==> src/rtl/pattern_feeder_if.sv <==
// pattern_feeder_if: FT600 TX FIFO write port (en/out/full)
interface pattern_feeder_if #(
  parameter int DATA_WIDTH = 16
);
  logic                  en;
  logic [DATA_WIDTH-1:0] out;
  logic                  full;
  modport master(output en, output out, input full);
  modport slave(input en, input out, output full);
endinterface

==> src/rtl/pattern_feeder.sv <==
// pattern_feeder: test-pattern source writing words into the FT600 TX FIFO under full back-pressure
module pattern_feeder #(
  parameter int                    DATA_WIDTH  = 16,
  parameter int                    LANE_WIDTH  = 8,
  parameter int                    GAP_WIDTH   = 4,
  parameter int                    BURST_WIDTH = 16,
  parameter logic [DATA_WIDTH-1:0] LFSR_TAPS   = 16'hB400,
  parameter logic [DATA_WIDTH-1:0] LFSR_SEED   = 16'hACE1
) (
  input  logic                   clk,
  input  logic                   rst_n,
  input  logic                   start,
  input  logic                   stop,
  input  logic [1:0]             mode,
  input  logic [GAP_WIDTH-1:0]   gap,
  input  logic [BURST_WIDTH-1:0] burst_len,
  pattern_feeder_if.master       fifo,
  output logic                   busy,
  output logic                   done,
  output logic [BURST_WIDTH-1:0] word_count
);
  localparam int LANES = DATA_WIDTH / LANE_WIDTH;
  localparam logic [DATA_WIDTH-1:0] ALT0 = {DATA_WIDTH/2{2'b01}};
  localparam logic [DATA_WIDTH-1:0] ALT1 = {DATA_WIDTH/2{2'b10}};
  typedef enum logic [1:0] {IDLE, RUN, GAP, DONE} state_t;
  state_t                 state_q, state_d;
  logic                   en_q, en_d, done_q, done_d, par_q, par_d;
  logic [DATA_WIDTH-1:0]  out_q, out_d, walk_q, walk_d, lfsr_q, lfsr_d, cnt_w;
  logic [LANE_WIDTH-1:0]  base_q, base_d;
  logic [BURST_WIDTH-1:0] wc_q, wc_d, len_q, len_d;
  logic [GAP_WIDTH-1:0]   gap_q, gap_d, gcnt_q, gcnt_d;
  logic [1:0]             mode_q, mode_d;
  logic                   acc;
  assign acc        = en_q && !fifo.full;
  assign fifo.en    = en_q;
  assign fifo.out   = out_q;
  assign busy       = state_q == RUN || state_q == GAP;
  assign done       = done_q;
  assign word_count = wc_q;
  for (genvar k = 0; k < LANES; k++) begin : g_lane
    assign cnt_w[k*LANE_WIDTH +: LANE_WIDTH] = base_d + LANE_WIDTH'(k);
  end
  // Next state, handshake and pattern-state advance; pattern state moves only on acceptance
  always_comb begin
    state_d = state_q;
    en_d    = en_q;
    done_d  = 1'b0;
    wc_d    = acc ? wc_q + 1'b1 : wc_q;
    base_d  = acc ? base_q + LANE_WIDTH'(LANES) : base_q;
    walk_d  = acc ? {walk_q[DATA_WIDTH-2:0], walk_q[DATA_WIDTH-1]} : walk_q;
    lfsr_d  = acc ? (lfsr_q >> 1) ^ (lfsr_q[0] ? LFSR_TAPS : '0) : lfsr_q;
    par_d   = acc ? ~par_q : par_q;
    mode_d  = mode_q;
    gap_d   = gap_q;
    len_d   = len_q;
    gcnt_d  = gcnt_q;
    case (state_q)
      IDLE: if (start) begin
        state_d = RUN;
        en_d    = 1'b1;
        mode_d  = mode;
        gap_d   = gap;
        len_d   = burst_len;
        wc_d    = '0;
        base_d  = '0;
        walk_d  = DATA_WIDTH'(1);
        lfsr_d  = LFSR_SEED;
        par_d   = 1'b0;
      end
      RUN: if (stop) begin
        state_d = IDLE;
        en_d    = 1'b0;
      end else if (acc && len_q != '0 && wc_d == len_q) begin
        state_d = DONE;
        en_d    = 1'b0;
        done_d  = 1'b1;
      end else if (acc && gap_q != '0) begin
        state_d = GAP;
        en_d    = 1'b0;
        gcnt_d  = gap_q;
      end
      GAP: if (stop) begin
        state_d = IDLE;
      end else if (gcnt_q == GAP_WIDTH'(1)) begin
        state_d = RUN;
        en_d    = 1'b1;
      end else begin
        gcnt_d = gcnt_q - 1'b1;
      end
      default: state_d = IDLE;
    endcase
  end
  // Word data: registered alongside en so out is stable while full holds the word
  always_comb begin
    out_d = out_q;
    if (en_d)
      out_d = mode_d == 2'd0 ? cnt_w :
              mode_d == 2'd1 ? lfsr_d :
              mode_d == 2'd2 ? walk_d :
              par_d ? ALT1 : ALT0;
  end
  // State and datapath registers with asynchronous reset
  always_ff @(posedge clk or negedge rst_n) begin
    if (!rst_n) begin
      state_q <= IDLE;
      en_q    <= 1'b0;
      out_q   <= '0;
      done_q  <= 1'b0;
      wc_q    <= '0;
      base_q  <= '0;
      walk_q  <= DATA_WIDTH'(1);
      lfsr_q  <= LFSR_SEED;
      par_q   <= 1'b0;
      mode_q  <= '0;
      gap_q   <= '0;
      len_q   <= '0;
      gcnt_q  <= '0;
    end else begin
      state_q <= state_d;
      en_q    <= en_d;
      out_q   <= out_d;
      done_q  <= done_d;
      wc_q    <= wc_d;
      base_q  <= base_d;
      walk_q  <= walk_d;
      lfsr_q  <= lfsr_d;
      par_q   <= par_d;
      mode_q  <= mode_d;
      gap_q   <= gap_d;
      len_q   <= len_d;
      gcnt_q  <= gcnt_d;
    end
  end
endmodule

==> src/flat_wrapper.sv <==
// flat-port wrapper written by rule: the top's interface ports become plain ports
module pattern_feeder_flat 
#(
  parameter int                    DATA_WIDTH  = 16,
  parameter int                    LANE_WIDTH  = 8,
  parameter int                    GAP_WIDTH   = 4,
  parameter int                    BURST_WIDTH = 16,
  parameter logic [DATA_WIDTH-1:0] LFSR_TAPS   = 16'hB400,
  parameter logic [DATA_WIDTH-1:0] LFSR_SEED   = 16'hACE1
)
  (clk, rst_n, start, stop, mode, gap, burst_len, busy, done, word_count, fifo_en, fifo_out, fifo_full);
  pattern_feeder_if #(.DATA_WIDTH(DATA_WIDTH)) fifo_i ();
  input  logic clk;
  input  logic rst_n;
  input  logic start;
  input  logic stop;
  input  logic [1:0] mode;
  input  logic [GAP_WIDTH-1:0] gap;
  input  logic [BURST_WIDTH-1:0] burst_len;
  output logic busy;
  output logic done;
  output logic [BURST_WIDTH-1:0] word_count;
  output wire logic [$bits(fifo_i.en)-1:0] fifo_en;
  output wire logic [$bits(fifo_i.out)-1:0] fifo_out;
  input wire logic [$bits(fifo_i.full)-1:0] fifo_full;
  assign fifo_en = fifo_i.en;
  assign fifo_out = fifo_i.out;
  assign fifo_i.full = fifo_full;
  pattern_feeder #(.DATA_WIDTH(DATA_WIDTH), .LANE_WIDTH(LANE_WIDTH), .GAP_WIDTH(GAP_WIDTH), .BURST_WIDTH(BURST_WIDTH), .LFSR_TAPS(LFSR_TAPS), .LFSR_SEED(LFSR_SEED)) u_core (.clk(clk), .rst_n(rst_n), .start(start), .stop(stop), .mode(mode), .gap(gap), .burst_len(burst_len), .fifo(fifo_i), .busy(busy), .done(done), .word_count(word_count));
endmodule
==> config.mk <==
export PLATFORM = asap7
export DESIGN_NAME = pattern_feeder_flat
export DESIGN_NICKNAME = d
export VERILOG_FILES = /design/src/rtl/pattern_feeder_if.sv /design/src/rtl/pattern_feeder.sv /design/src/flat_wrapper.sv
export SDC_FILE = /design/constraint.sdc
export NUM_CORES = 1
export LEC_CHECK = 0
export ABC_AREA = 1
export BUFFER_PORTS_ARGS = -buffer_cell BUFx2_ASAP7_75t_R
export CAP_MARGIN = 20
export CORE_MARGIN = 1.2
export CORE_UTILIZATION = 55
export CORNER = BC
export DETAILED_ROUTE_END_ITERATION = 16
export GPL_TIMING_DRIVEN = 1
export HOLD_SLACK_MARGIN = 5.0
export PLACE_DENSITY_LB_ADDON = 0.3
export SYNTH_ARGS = -nofsm -noshare
export SYNTH_HDL_FRONTEND = slang
export SYNTH_SLANG_ARGS = --single-unit
==> constraint.sdc <==
# times in ps, capacitances in fF
create_clock -name clk -period 340 [get_ports clk]
set_clock_uncertainty 15 [all_clocks]
set_input_delay 85 -clock clk [delete_from_list [all_inputs] [get_ports clk]]
set_output_delay 85 -clock clk [all_outputs]
set_load 1 [all_outputs]
# Yosys cells after proc, flatten, opt, wreduce, memory -nomap -nowiden
# Index checks and enable logic that the tools add are counted.
[word_totals] out_inout_bits=35 elab_cells=92 input_bits=27 register_bits=103
[classes] n_mux=45 n_reduce_logical=14 bitwise_logic=2 add_sub_neg=4 n_eq_ne=14
[ops] cell="16-bit two-way mux" count=14
[ops] cell="8-bit two-way mux" count=3
[ops] cell="4-bit two-way mux" count=5
[ops] cell="16-bit by 1-bit adder with 16-bit output (second input constant)" count=1
[ops] cell="16-bit equality test" count=1
[ops] cell="2-bit two-way mux" count=8
[ops] cell="16-bit nonzero test" count=1
[ops] cell="15-bit by 16-bit bitwise XOR with 16-bit output" count=1
[ops] cell="1-bit two-way mux" count=12
[ops] cell="2-bit != test (second input constant)" count=6
[ops] cell="8-bit by 1-bit adder with 8-bit output (second input constant)" count=1
[ops] cell="8-bit by 2-bit adder with 8-bit output (second input constant)" count=1
[ops] cell="4-bit one-hot mux with 2 select lines" count=1
[ops] cell="2-bit one-hot mux with 3 select lines" count=1
[ops] cell="6-bit AND reduction" count=1
[ops] cell="2-bit by 1-bit equality test with 1-bit output (second input constant)" count=2
[ops] cell="2-bit equality test (second input constant)" count=2
[ops] cell="4-bit by 1-bit equality test with 1-bit output (second input constant)" count=1
[ops] cell="1-bit logical AND" count=4
[ops] cell="2-bit logical NOT" count=2
[ops] cell="4-bit != test (second input constant)" count=1
[ops] cell="4-bit nonzero test" count=1
[ops] cell="4-bit by 1-bit subtractor with 4-bit output (second input constant)" count=1
[ops] cell="3-bit != test (second input constant)" count=1
[ops] cell="7 further kinds" count=7

# Longest topological paths before layout
# Gate-level depths: netlist (run 1).
[logic_depth] word_depth=9 mapped_depth=18 depth_no_buf=15

# Least setup slack after synthesis (run 1)
# Ideal clock, no wire load.
[synth_timing] path_kind="in2reg" startpoint="input fifo_full" endpoint="register u_core.out_q[7] (netlist: u_core.fifo.out[7])" n_path_buf=1 arrival_ps=322.2 t_required_ps=310.1 setup_ps=14.9 path_slack_ps=-12.2 stages=14 path_cell_list="NOR2x1 NAND2x2 NOR2x2 INVx1 NAND2x1 XNOR2x1 NAND2x1 NOR3x1 NAND2x1 OAI21x1 AOI21x1 BUFx6f OAI21x1 NAND2x2"
[synth_between] elab_chain_len=9 elab_cells_between_ends=27 classes_between="eq/ne (1); mux (21); reduce/logical (5)"
[synth_lines] item="from (decl)" line="flat_wrapper.sv:25" rtl="input wire logic [$bits(fifo_i.full)-1:0] fifo_full;"
[synth_lines] item="1-bit logical NOT *" line="pattern_feeder.sv:34" rtl="assign acc = en_q && !fifo.full;"
[synth_lines] item="1-bit logical AND *" line="pattern_feeder.sv:34"
[synth_lines] item="branches (longest 7 deep; another with 16-bit two-way mux)"
[synth_lines] item="to (signal assigned)" line="pattern_feeder.sv:121" rtl="out_q <= out_d;"
[synth_lines] item="to (decl)" line="pattern_feeder.sv:28" rtl="logic [DATA_WIDTH-1:0] out_q, out_d, walk_q, walk_d, lfsr_q, lfsr_d, cnt_w;"
# Every way passes the cells marked *.
# A chain may end at the register's enable or synchronous reset.

# Worst setup path after layout (run 1)
[layout_timing] startpoint="register u_core.wc_q[1] (netlist: u_core.word_count[1])" endpoint="register u_core.out_q[13] (netlist: u_core.fifo.out[13])"
[layout_between] elab_chain_len=7
[layout_lines] item="from (decl)" line="pattern_feeder.sv:30" rtl="logic [BURST_WIDTH-1:0] wc_q, wc_d, len_q, len_d;"
[layout_lines] item="from (signal assigned)" line="pattern_feeder.sv:123" rtl="wc_q <= wc_d;"
[layout_lines] item="16-bit by 1-bit adder with 16-bit output" line="pattern_feeder.sv:48" rtl="wc_d = acc ? wc_q + 1'b1 : wc_q;"
[layout_lines] item="16-bit two-way mux *" line="pattern_feeder.sv:48"
[layout_lines] item="16-bit equality test *" line="pattern_feeder.sv:73" rtl="end else if (acc && len_q != '0 && wc_d == len_q) begin"
[layout_lines] item="1-bit logical AND *" line="pattern_feeder.sv:73"
[layout_lines] item="1-bit two-way mux *" line="pattern_feeder.sv:73"
[layout_lines] item="1-bit two-way mux *" line="pattern_feeder.sv:70" rtl="RUN: if (stop) begin"
[layout_lines] item="1-bit one-hot mux with 3 select lines *" line="pattern_feeder.sv:57" rtl="case (state_q)"
# Every way passes the cells marked *; elsewhere a longest branch is shown, timed or not.

==> out/results.txt, run 1 <==
Ant diodes: 0
Synthesized instance count: 784
Crit path capture type: flip-flop
Vias in the first global route: 6584
Clk slew on worst S/H paths: 24 ps
Period utilization: 95.4%
Logic pwr share: 63.0%
Sequential fraction of the synthesis area: 37.6%
Top FF cell, synth: DFFASRHQNx1
Reg2reg path depth: 15
Vert. Die Dim: 16.1 um
Clk pwr share: 8.7%
M4 Use GR: 2.18%
Grt M3 use: 19.3%
Synth Warn #: 1
Crit path from: u_core.word_count[1]$_DFF_PN0_
Area delta synth->final: 16.7%
Remaining antenna violation count after routing: 0
Pre-Repair DR Iteration Count: 5
Max-Cap Viols: 0
M2 usage: 23.5%
Status: complete, no violations
Yosys cell types: 41
CTS tree: done
Layer with the highest usage: M2
Internal Power: 0.00160 W
Row count: 50
# fillers: 995
Leading area contributor after synthesis: DFFASRHQNx1
Mean Syn Cell Area: 0.132 um^2
Crit path capture: u_core.fifo.out[13]$_DFFE_PN0P_
CTS hold repair buffers: 0
Max Buffers Root-to-Sink: 2
Core area: 184 um^2
Slew Limit Fails: 0
Clock insertion delay at the later pin of the skew report: 51 ps
Post-CTS Repair Setup Buffers: 0
DIE AREA: 261 um^2
Ys async rst share: 100%
Total GRT Usage: 9.61%
Worst Path Required: 373 ps
Initial cell density of the core: 56.3%
Fmax: 3080 MHz
Synth Cell Area: 104 um^2
Via count: 7180
DR iter-0 viols: 109
Buffers on Ports: 61
Boundary pin count: 62
Sw frac: 46.6%
Vias/cell: 6.56
Post-route minimum period: 324 ps
Top post-synthesis cells by area: DFFASRHQNx1, NAND2x1, NOR2x1
Routability Congestion: 0.599
Psw: 0.00139 W
Critical Path Start Type: flip-flop
Post-CTS sizing: 0
Routed wire length: 1.99 mm
GRT overflow: 0
Yosys top cell area share: 37.6%
Leakage: 62.2 nW
Critical path arrival: 357 ps
Power Density: 24700 nW/um^2
Die X-Extent: 16.1 um
Worst Hold Class: flip-flop to flip-flop
Number of synthesized register bits: 103
Endpoints failing setup: 0
R2r endpoint: u_core.fifo.out[13]$_DFFE_PN0P_
CTS sink count: 103
Number of remaining DRC errors: 0
Wire per inst: 1.82 um
FF+latch area: 39.0 um^2
Crit Path Max Fanout: 5
First-pass GRT wire length: 3.28 mm
Multi-input combinational cell area: 56.4 um^2
H-Tree Depth: 3
Nets: 1017
Slew HR: 62.6%
Largest net degree at the start of global routing: 49
Share of cells above drive strength 1: 26.0%
Core Util, Final: 65.7%
Maximum vdd drop: 8.33 mV
TritonCTS Buffers: 9
Worst Path Class, Setup: flip-flop to flip-flop
Reg2Reg Setup Slack: 16 ps
CTS Root Cell: BUFx4
Worst-Margin Slew: 120 ps
RR Startpoint: u_core.word_count[1]$_DFF_PN0_
Sequential Power Share: 28.3%
DP HPWL: 1.62 mm
Synth cell count leaders: DFFASRHQNx1, INVx1, NAND2x1
Design Power: 0.00299 W
Fin. Hold Viols: 0
RSZ-0062 raised after global routing: no
==> state kept, by name, summed over array words and instances, names as in the netlist <==
register / flops
u_core.done: 1
u_core.walk_q: 16
u_core.state_q: 2
u_core.gap_q: 4
u_core.par_q: 1
u_core.base_q: 8
u_core.lfsr_q: 16
u_core.fifo.out: 16
u_core.fifo.en: 1
u_core.mode_q: 2
u_core.word_count: 16
u_core.gcnt_q: 4
u_core.len_q: 16
==> per-stage QoR <==
step / hold slack [ps] / setup TNS, ps / setup slack [ps] / std cells / cell area [um^2]
finish: 26.6 / 0 / 15.7 / 1095 / 121
global route: 24.8 / 0 / 0.967 / 1095 / 121
CTS: 26.9 / 0 / 16.4 / 1095 / 121
detailed placement: 26.7 / -232 / -12.8 / 1079 / 119
global placement: 26.5 / -208 / -12.8 / 1079 / 119
floorplan: 24.2 / -69.4 / -7.15 / 886 / 108
==> power by group through the flow <==
stage                     clock network [W]  logic, W  registers [W]
after floorplan                           0   0.00164       0.000811
after global placement                    0   0.00187       0.000860
after detailed placement                  0   0.00188       0.000861
after CTS                          0.000264   0.00189       0.000848
after global routing               0.000276   0.00197       0.000860
final                              0.000262   0.00189       0.000848
==> cell usage in the layout (no fill, tap or decap), types with 3 or more instances in the layout <==
master / instances
AND4x1: 5
OA21x2: 27
XOR2x2: 15
NOR2x2: 10
NAND3x1: 29
OAI21x1: 46
INVx1: 103
NOR2x1: 87
AO22x1: 3
OA22x2: 3
AO21x1: 75
INVx5: 3
NAND2x1: 93
INVx3: 4
BUFx4: 9
BUFx3: 62
NAND2x2: 15
INVx2: 4
TIEHIx1: 103
BUFx6f: 10
DFFASRHQNx1: 103
NOR3x1: 8
BUFx2: 61
AND2x2: 22
XNOR2x2: 5
AOI21x1: 50
AND3x1: 18
==> kinds of logic after synthesis <==
kind of cell / after synthesis / synth area share (%)
simple gates: 297 / 29.2
flops: 103 / 37.6
compound gates: 210 / 21.4
buf+inv: 150 / 8.18
other cells: 1 / 0.0421
xor+xnor: 23 / 3.59
==> layer usage <==
metal / wire length (um) / part of all wire [%] / vias up
M7: 0 / 0 / -
M6: 0 / 0 / 0
M5: 46 / 2.3 / 0
M4: 175 / 8.8 / 53
M3: 990 / 50 / 390
M2: 780 / 39 / 3926
M1: - / - / 2811
==> cell type report <==
class                   instances  area share [%]
multi-input cells             530            46.5
inverters                     110            4.09
repair buffers                133            9.35
clock inverters                 7           0.962
clock buffers                   9           0.758
well taps                     100            2.41
flip-flops and latches        103            32.2
tie cells                     103            3.72
==> worst max-delay path, stage by stage (launching register included) <==
cell and delay, ps:
DFFASRHQNx1 61, NOR2x2 22, NAND2x2 22, NOR2x2 18, BUFx6f 17, NAND2x1 17
INVx1 16, OAI21x1 13, NAND2x1 15, NAND3x1 19, NOR2x1 11, AOI21x1 11
OAI21x1 13, BUFx3 23, NAND3x1 16, NAND2x2 7
==> worst min path at each step <==
stage	end	slack (ps)	from	cells past startpoint
after CTS	u_core.walk_q[14]$_DFF_PN0_	27	u_core.walk_q[13]$_DFF_PN0_	1
after floorplan	u_core.lfsr_q[1]$_DFF_PN0_	24	u_core.lfsr_q[1]$_DFF_PN0_	1
after global placement	u_core.walk_q[1]$_DFF_PN0_	26	u_core.walk_q[0]$_DFF_PN1_	1
final	u_core.walk_q[14]$_DFF_PN0_	27	u_core.walk_q[13]$_DFF_PN0_	1
after global routing	u_core.len_q[6]$_DFFE_PN0P_	25	burst_len[6]	2
after detailed placement	u_core.walk_q[1]$_DFF_PN0_	27	u_core.walk_q[0]$_DFF_PN1_	1
Note: power is estimated with default switching activity, not from simulation.
==> inputs of run 2 (changes only) <==
--- a/config.mk
+++ b/config.mk
@@ -9,8 +9,9 @@
 export BUFFER_PORTS_ARGS = -buffer_cell BUFx2_ASAP7_75t_R
 export CAP_MARGIN = 20
 export CORE_MARGIN = 1.2
-export CORE_UTILIZATION = 55
+export CORE_UTILIZATION = 46
 export CORNER = BC
+export CTS_CLUSTER_DIAMETER = 25
 export DETAILED_ROUTE_END_ITERATION = 16
 export GPL_TIMING_DRIVEN = 1
 export HOLD_SLACK_MARGIN = 5.0
==> run 2 against run 1 <==
Effect of this change:
- clock power is 3% lower
- combinational power about the same
- count of clock-buffer cells in the layout grew 1
- largest power group unchanged
- routed wire length increased by 5.9%
- register-to-register slack got worse by 3 ps
- final cell count increased by 2.0%
- global-route usage is 1.1 points lower
- die area increased by 17%
- worst setup slack worse by 3.0 ps
- hold slack lost 0.42 ps
- critical endpoint is now u_core.fifo.out[15]$_DFFE_PN0P_
==> out/results.txt, run 2 (same netlist as run 1, synthesis figures left out) <==
Status: complete, no violations (unchanged)
Max-Cap Viols: 0 (unchanged)
Fmax: 3060 MHz (was 3080 MHz)
Worst Hold Class: flip-flop to flip-flop (unchanged)
Fin. Hold Viols: 0 (unchanged)
Slew Limit Fails: 0 (unchanged)
Power Density: 24500 nW/um^2 (was 24700 nW/um^2)
GRT overflow: 0 (unchanged)
Vias/cell: 6.62 (was 6.56)
Row count: 55 (was 50)
Post-CTS sizing: 0 (unchanged)
TritonCTS Buffers: 9 (unchanged)
Buffers on Ports: 61 (unchanged)
H-Tree Depth: 3 (unchanged)
Initial cell density of the core: 46.8% (was 56.3%)
Clk slew on worst S/H paths: 25 ps (was 24 ps)
Routability Congestion: 0.572 (was 0.599)
Worst Path Class, Setup: flip-flop to flip-flop (unchanged)
Period utilization: 96.3% (was 95.4%)
Critical path arrival: 351 ps (was 357 ps)
Pre-Repair DR Iteration Count: 4 (was 5)
Leakage: 63.9 nW (was 62.2 nW)
Share of cells above drive strength 1: 26.9% (was 26.0%)
Wl on M2: 855 um (was 780 um)
Worst-Margin Slew: 148 ps (was 120 ps)
# fillers: 1248 (was 995)
Post-CTS Repair Setup Buffers: 0 (unchanged)
DP HPWL: 1.68 mm (was 1.62 mm)
Maximum vdd drop: 8.03 mV (was 8.33 mV)
Vias in the first global route: 6675 (was 6584)
Crit Path Max Fanout: 10 (was 5)
Wire per inst: 1.89 um (was 1.82 um)
Post-route minimum period: 327 ps (was 324 ps)
TNS Setup: 0 ps (unchanged)
Endpoints failing setup: 0 (unchanged)
Hold slack: 26.2 ps (was 26.6 ps)
Slew HR: 53.6% (was 62.6%)
Remaining antenna violation count after routing: 0 (unchanged)
Crit path capture type: flip-flop (unchanged)
Largest stage delay, worst path: 58 ps (was 61 ps)
Largest net degree at the start of global routing: 61 (was 49)
CTS sink count: 103 (unchanged)
CP bufs+invs: 2 (was 3)
Commonest cells after routing, fill and taps aside: INVx1, DFFASRHQNx1, TIEHIx1 (unchanged)
Die X-Extent: 17.4 um (was 16.1 um)
Placed cells: 1100 (was 1079)
Post-route insts no fill: 1117 (was 1095)
Core area: 222 um^2 (was 184 um^2)
CTS tree: done (unchanged)
Worst Path Required: 363 ps (was 373 ps)
Boundary pin count: 62 (unchanged)
Ant diodes: 0 (unchanged)
CTS Root Cell: BUFx4 (unchanged)
Number of remaining DRC errors: 0 (unchanged)
Clock insertion delay at the later pin of the skew report: 53 ps (was 51 ps)
Vert. Die Dim: 17.4 um (was 16.1 um)
DIE AREA: 304 um^2 (was 261 um^2)
Total GRT Usage: 8.52% (was 9.61%)
M3 wire length: 1.06 mm (was 990 um)
Slowest cell on crit path: DFFASRHQNx1 (unchanged)
Via count: 7390 (was 7180)
Nets: 1029 (was 1017)
Routed wire length: 2.11 mm (was 1.99 mm)
CTS hold repair buffers: 0 (unchanged)
Wire length on M4: 144 um (was 175 um)
First-pass GRT wire length: 3.35 mm (was 3.28 mm)
RSZ-0062 raised after global routing: no (unchanged)
CP most frequent cell: NOR2x1
Max Buffers Root-to-Sink: 2 (unchanged)
Crit path max-delay family: simple AND/OR/NAND/NOR gates (unchanged)
CP Cell Sequence: NOR2x1 -> NAND3x1 -> NOR2x2 -> BUFx3 -> NOR2x2 -> XNOR2x2 -> NOR2x1 -> NAND2x1 -> NOR2x1 -> AOI21x1 -> OAI21x1 -> BUFx6f -> NAND3x1 -> NAND2x2 (was NOR2x2 -> NAND2x2 -> NOR2x2 -> BUFx6f -> NAND2x1 -> INVx1 -> OAI21x1 -> NAND2x1 -> NAND3x1 -> NOR2x1 -> AOI21x1 -> OAI21x1 -> BUFx3 -> NAND3x1 -> NAND2x2)
Critical Path Start Type: flip-flop (unchanged)
DR iter-0 viols: 114 (was 109)
Area delta synth->final: 17.8% (was 16.7%)
==> run 2: area by class of cell <==
| class | count | area, um^2 | area share [%] |
|---|---|---|---|
| clock buffer | 10 | 0.991 | 0.810 |
| clock inverter | 6 | 0.773 | 0.631 |
| inverter | 110 | 4.96 | 4.05 |
| multi-input combinational | 530 | 56.4 | 46.0 |
| sequential | 103 | 39.0 | 31.9 |
| tap | 110 | 3.21 | 2.62 |
| tie | 103 | 4.51 | 3.68 |
| timing repair buffer | 145 | 12.6 | 10.3 |
==> run 2: per-stage QoR <==
stage / area, um^2 / utilization (%) / total power (W) / setup WS [ps]
after CTS: 122 / 55.1 / 0.00300 / 14.6
after floorplan: 108 / - / 0.00245 / -7.15
after global routing: 122 / 55.1 / 0.00312 / 2.29
after detailed placement: 121 / 54.3 / 0.00275 / -17.4
final: 122 / 55.1 / 0.00300 / 12.7
after global placement: 121 / 54.3 / 0.00274 / -14.8
==> run 2: routing by layer <==
| layer | up-vias | share of wire [%] | global-route usage, % |
|---|---|---|---|
| M1 | 2835 | - | - |
| M2 | 4164 | 41 | 20.8 |
| M3 | 336 | 50 | 17.2 |
| M4 | 55 | 6.8 | 1.74 |
| M5 | 0 | 2.4 | 1.71 |
| M6 | 0 | 0 | 0 |
| M7 | - | 0 | 0 |
==> run 2: worst reg2reg max path: cells and delay by family, from the launching register on <==
| family | cells | stage delay (ps) |
|---|---|---|
| and+or+nand+nor | 9 | 149 |
| DFF | 1 | 58 |
| AOI/OAI and AO/OA | 2 | 27 |
| xor gates and xnor gates | 1 | 26 |
| buffers and inverters | 2 | 40 |
==> run 2: path summary, 6_finish.rpt <==
kind                                                 from                              end  depth (start not counted)  slack, ps
setup / recovery           u_core.word_count[5]$_DFF_PN0_  u_core.fifo.out[15]$_DFFE_PN0P_                         14         13
max in group asynchronous                           rst_n   u_core.word_count[4]$_DFF_PN0_                          2        199
min in group asynchronous                           rst_n       u_core.walk_q[1]$_DFF_PN0_                          1         42
hold / removal                 u_core.walk_q[0]$_DFF_PN1_       u_core.walk_q[1]$_DFF_PN0_                          1         26
hold reg to reg                u_core.walk_q[0]$_DFF_PN1_       u_core.walk_q[1]$_DFF_PN0_                          1         26
setup reg to reg           u_core.word_count[5]$_DFF_PN0_  u_core.fifo.out[15]$_DFFE_PN0P_                         14         13
==> run 2: where the power goes <==
group / switching, W / internal, W / leakage [nW]
logic: 0.00105 / 0.000854 / 51.1
clock network: 0.000171 / 0.0000825 / 1.21
registers: 0.000174 / 0.000668 / 11.5
==> inputs of run 3 (changes only) <==
--- a/config.mk
+++ b/config.mk
@@ -5,7 +5,6 @@
 export SDC_FILE = /design/constraint.sdc
 export NUM_CORES = 1
 export LEC_CHECK = 0
-export ABC_AREA = 1
 export BUFFER_PORTS_ARGS = -buffer_cell BUFx2_ASAP7_75t_R
 export CAP_MARGIN = 20
 export CORE_MARGIN = 1.2
==> run 3 against run 2 <==
Effect of this change:
- cell area is 17% lower
- worst setup slack worse by 14 ps
- critical endpoint is now u_core.fifo.out[11]$_DFFE_PN0P_
- the flow now finishes with violations (negative setup slack)
- critical path depth shrank 3
- synthesized cell count fell by 24%
==> out/results.txt, run 3 <==
Status: complete, but fails checks (was complete, no violations)
Violated checks: negative setup slack
Most common cell in the synthesized netlist: DFFASRHQNx1
Initial cell density of the core: 46.8% (about the same)
Final instance area: 102 um^2 (was 122 um^2)
Post-route insts no fill: 893 (was 1117)
Placed cells: 864 (was 1100)
Largest net degree at the start of global routing: 41 (was 61)
Clk slew on worst S/H paths: 22 ps (was 25 ps)
Commonest cells after routing, fill and taps aside: DFFASRHQNx1, TIEHIx1, INVx1 (was INVx1, DFFASRHQNx1, TIEHIx1)
DR iter-0 viols: 152 (was 114)
Buffers on Ports: 61 (unchanged)
Clock insertion delay at the later pin of the skew report: 51 ps (was 53 ps)
Routed wire length: 1.80 mm (was 2.11 mm)
Fin. Hold Viols: 0 (unchanged)
Total GRT Usage: 8.62% (was 8.52%)
Worst Hold Class: flip-flop to flip-flop (unchanged)
DP HPWL: 1.35 mm (was 1.68 mm)
CTS hold repair buffers: 0 (unchanged)
CTS sink count: 103 (unchanged)
Wire length on M4: 184 um (was 144 um)
Wire per inst: 2.02 um (was 1.89 um)
Routability Congestion: 0.556 (was 0.572)
Synth Cell Area: 86.1 um^2 (was 104 um^2)
DIE AREA: 258 um^2 (was 304 um^2)
Worst Path Class, Setup: flip-flop to flip-flop (unchanged)
Slew Limit Fails: 0 (unchanged)
Sequential fraction of the synthesis area: 45.4% (was 37.6%)
Max Buffers Root-to-Sink: 2 (unchanged)
Number of remaining DRC errors: 0 (unchanged)
Vert. Die Dim: 16.1 um (was 17.4 um)
Crit path capture type: flip-flop (unchanged)
Die X-Extent: 16.1 um (was 17.4 um)
TritonCTS Buffers: 9 (unchanged)
CP bufs+invs: 2 (unchanged)
GRT overflow: 0 (unchanged)
Vias in the first global route: 5828 (was 6675)
Via count: 6177 (was 7390)
Top FF cell, synth: DFFASRHQNx1 (unchanged)
H-Tree Depth: 3 (unchanged)
Synth cell count leaders: DFFASRHQNx1, INVx1, NAND2x1 (unchanged)
Crit Path Max Fanout: 7 (was 10)
Slowest cell on crit path: DFFASRHQNx1 (unchanged)
CP Cell Sequence: OR5x1 -> BUFx6f -> OR3x1 -> OR3x1 -> XNOR2x2 -> XNOR2x2 -> AND5x2 -> BUFx6f -> OA31x2 -> OR2x2 -> OA21x2 (was NOR2x1 -> NAND3x1 -> NOR2x2 -> BUFx3 -> NOR2x2 -> XNOR2x2 -> NOR2x1 -> NAND2x1 -> NOR2x1 -> AOI21x1 -> OAI21x1 -> BUFx6f -> NAND3x1 -> NAND2x2)
Area delta synth->final: 18.6% (was 17.8%)
CTS tree: done (unchanged)
Core area: 184 um^2 (was 222 um^2)
Worst-Margin Slew: 144 ps (was 148 ps)
Wl on M2: 649 um (was 855 um)
First-pass GRT wire length: 2.91 mm (was 3.35 mm)
Power Density: 24300 nW/um^2 (was 24500 nW/um^2)
Hold Crit Depth: 1 (unchanged)
Endpoints failing setup: 2 (was 0)
Remaining antenna violation count after routing: 0 (unchanged)
Leakage: 52.8 nW (was 63.9 nW)
Core Util, Final: 55.6% (was 55.1%)
M3 wire length: 918 um (was 1.06 mm)
RSZ-0062 raised after global routing: yes (was no)
Ys async rst share: 100% (unchanged)
Maximum vdd drop: 6.08 mV (was 8.03 mV)
Leading area contributor after synthesis: DFFASRHQNx1 (unchanged)
Yosys cell types: 32 (was 41)
Period utilization: 100% (was 96.3%)
Post-route minimum period: 341 ps (was 327 ps)
Critical path depth in cells: 11 (was 14)
Largest stage delay, worst path: 49 ps (was 58 ps)
Mean Syn Cell Area: 0.144 um^2 (was 0.132 um^2)
Vias/cell: 6.92 (was 6.62)
Number of synthesized register bits: 103 (unchanged)
Fmax: 2930 MHz (was 3060 MHz)
Pre-Repair DR Iteration Count: 4 (unchanged)
Top post-synthesis cells by area: DFFASRHQNx1, NAND2x1, AO21x1 (was DFFASRHQNx1, NAND2x1, NOR2x1)
CTS Root Cell: BUFx4 (unchanged)
Crit path max-delay family: simple AND/OR/NAND/NOR gates (unchanged)
Max-Cap Viols: 0 (unchanged)
# fillers: 960 (was 1248)
Synthesized instance count: 599 (was 784)
Reg2reg path depth: 11 (was 14)
Share of cells above drive strength 1: 35.2% (was 26.9%)
Critical Path Start Type: flip-flop (unchanged)
Setup ws final: -1.31 ps (was 12.7 ps)
Critical path arrival: 364 ps (was 351 ps)
Nets: 815 (was 1029)
Yosys top cell area share: 45.4% (was 37.6%)
Placed instance area: 98.8 um^2 (was 121 um^2)
Synth Warn #: 1 (unchanged)
Slew HR: 55.1% (was 53.6%)
Ant diodes: 0 (unchanged)
Pre-CTS WS: -58.9 ps (was -17.4 ps)
Row count: 50 (was 55)
Max Used Layer: M6 (was M5)
Worst Path Required: 363 ps (about the same)
Boundary pin count: 62 (unchanged)
[run 3: routing by layer]
layer	up-vias	track usage [%]
M7	-	0
M6	0	0
M5	6	1.83
M4	55	2.45
M3	422	17.7
M2	3419	20.0
M1	2275	-
[run 3: final timing paths]
path / slack, ps / from / to
setup / recovery: -1 / u_core.fifo.en$_DFF_PN0_ / u_core.fifo.out[11]$_DFFE_PN0P_
hold / removal: 25 / u_core.fifo.out[5]$_DFFE_PN0P_ / u_core.fifo.out[5]$_DFFE_PN0P_
setup reg to reg: -1 / u_core.fifo.en$_DFF_PN0_ / u_core.fifo.out[11]$_DFFE_PN0P_
hold reg to reg: 25 / u_core.fifo.out[5]$_DFFE_PN0P_ / u_core.fifo.out[5]$_DFFE_PN0P_
max in group asynchronous: 194 / rst_n / u_core.word_count[8]$_DFF_PN0_
min in group asynchronous: 37 / rst_n / u_core.fifo.out[1]$_DFFE_PN0P_
[run 3: where the power goes]
| part | leakage (nW) | internal [W] | switching, W |
|---|---|---|---|
| Clock | 1.16 | 0.0000890 | 0.000155 |
| Combinational | 40.1 | 0.000756 | 0.000669 |
| Sequential | 11.6 | 0.000671 | 0.000143 |
| Total | 52.8 | 0.00152 | 0.000967 |
[run 3: timing repair]
action	4_1_cts	5_1_grt
cloned	3	0
pin swaps	5	15
gates resized for setup	5	6
endpoints found under the setup margin	16	19
setup buffers	6	4
[run 3: cell type report]
type | count | area (um^2) | share of cell area, %
Sequential cell | 103 | 39.0 | 38.3
Clock inverter | 5 | 0.394 | 0.386
Multi-Input combinational cell | 376 | 40.5 | 39.7
Clock buffer | 11 | 1.17 | 1.14
Timing Repair Buffer | 122 | 10.4 | 10.2
Tie cell | 103 | 4.51 | 4.41
Tap cell | 100 | 2.92 | 2.86
Inverter | 73 | 3.21 | 3.14
[run 3: cell families (layout without fill, tap and decap cells)]
group           Yosys count  after routing  share of synthesized area (%)
simple gates            190            191                           20.2
xor+xnor                 40             40                           7.46
buf+inv                 121            211                           8.20
flops                   103            103                           45.4
other cells               1            103                         0.0508
compound gates          144            145                           18.7
[run 3: per-stage QoR]
stage          power (W)  hold slack [ps]  TNS, ps
6_report         0.00248             25.3    -1.50
3_3_place_gp     0.00218             23.2    -1025
2_1_floorplan    0.00201             21.9     -578
4_1_cts          0.00246             24.8        0
5_1_grt          0.00257             25.2    -59.3
3_5_place_dp     0.00220             24.2    -1072
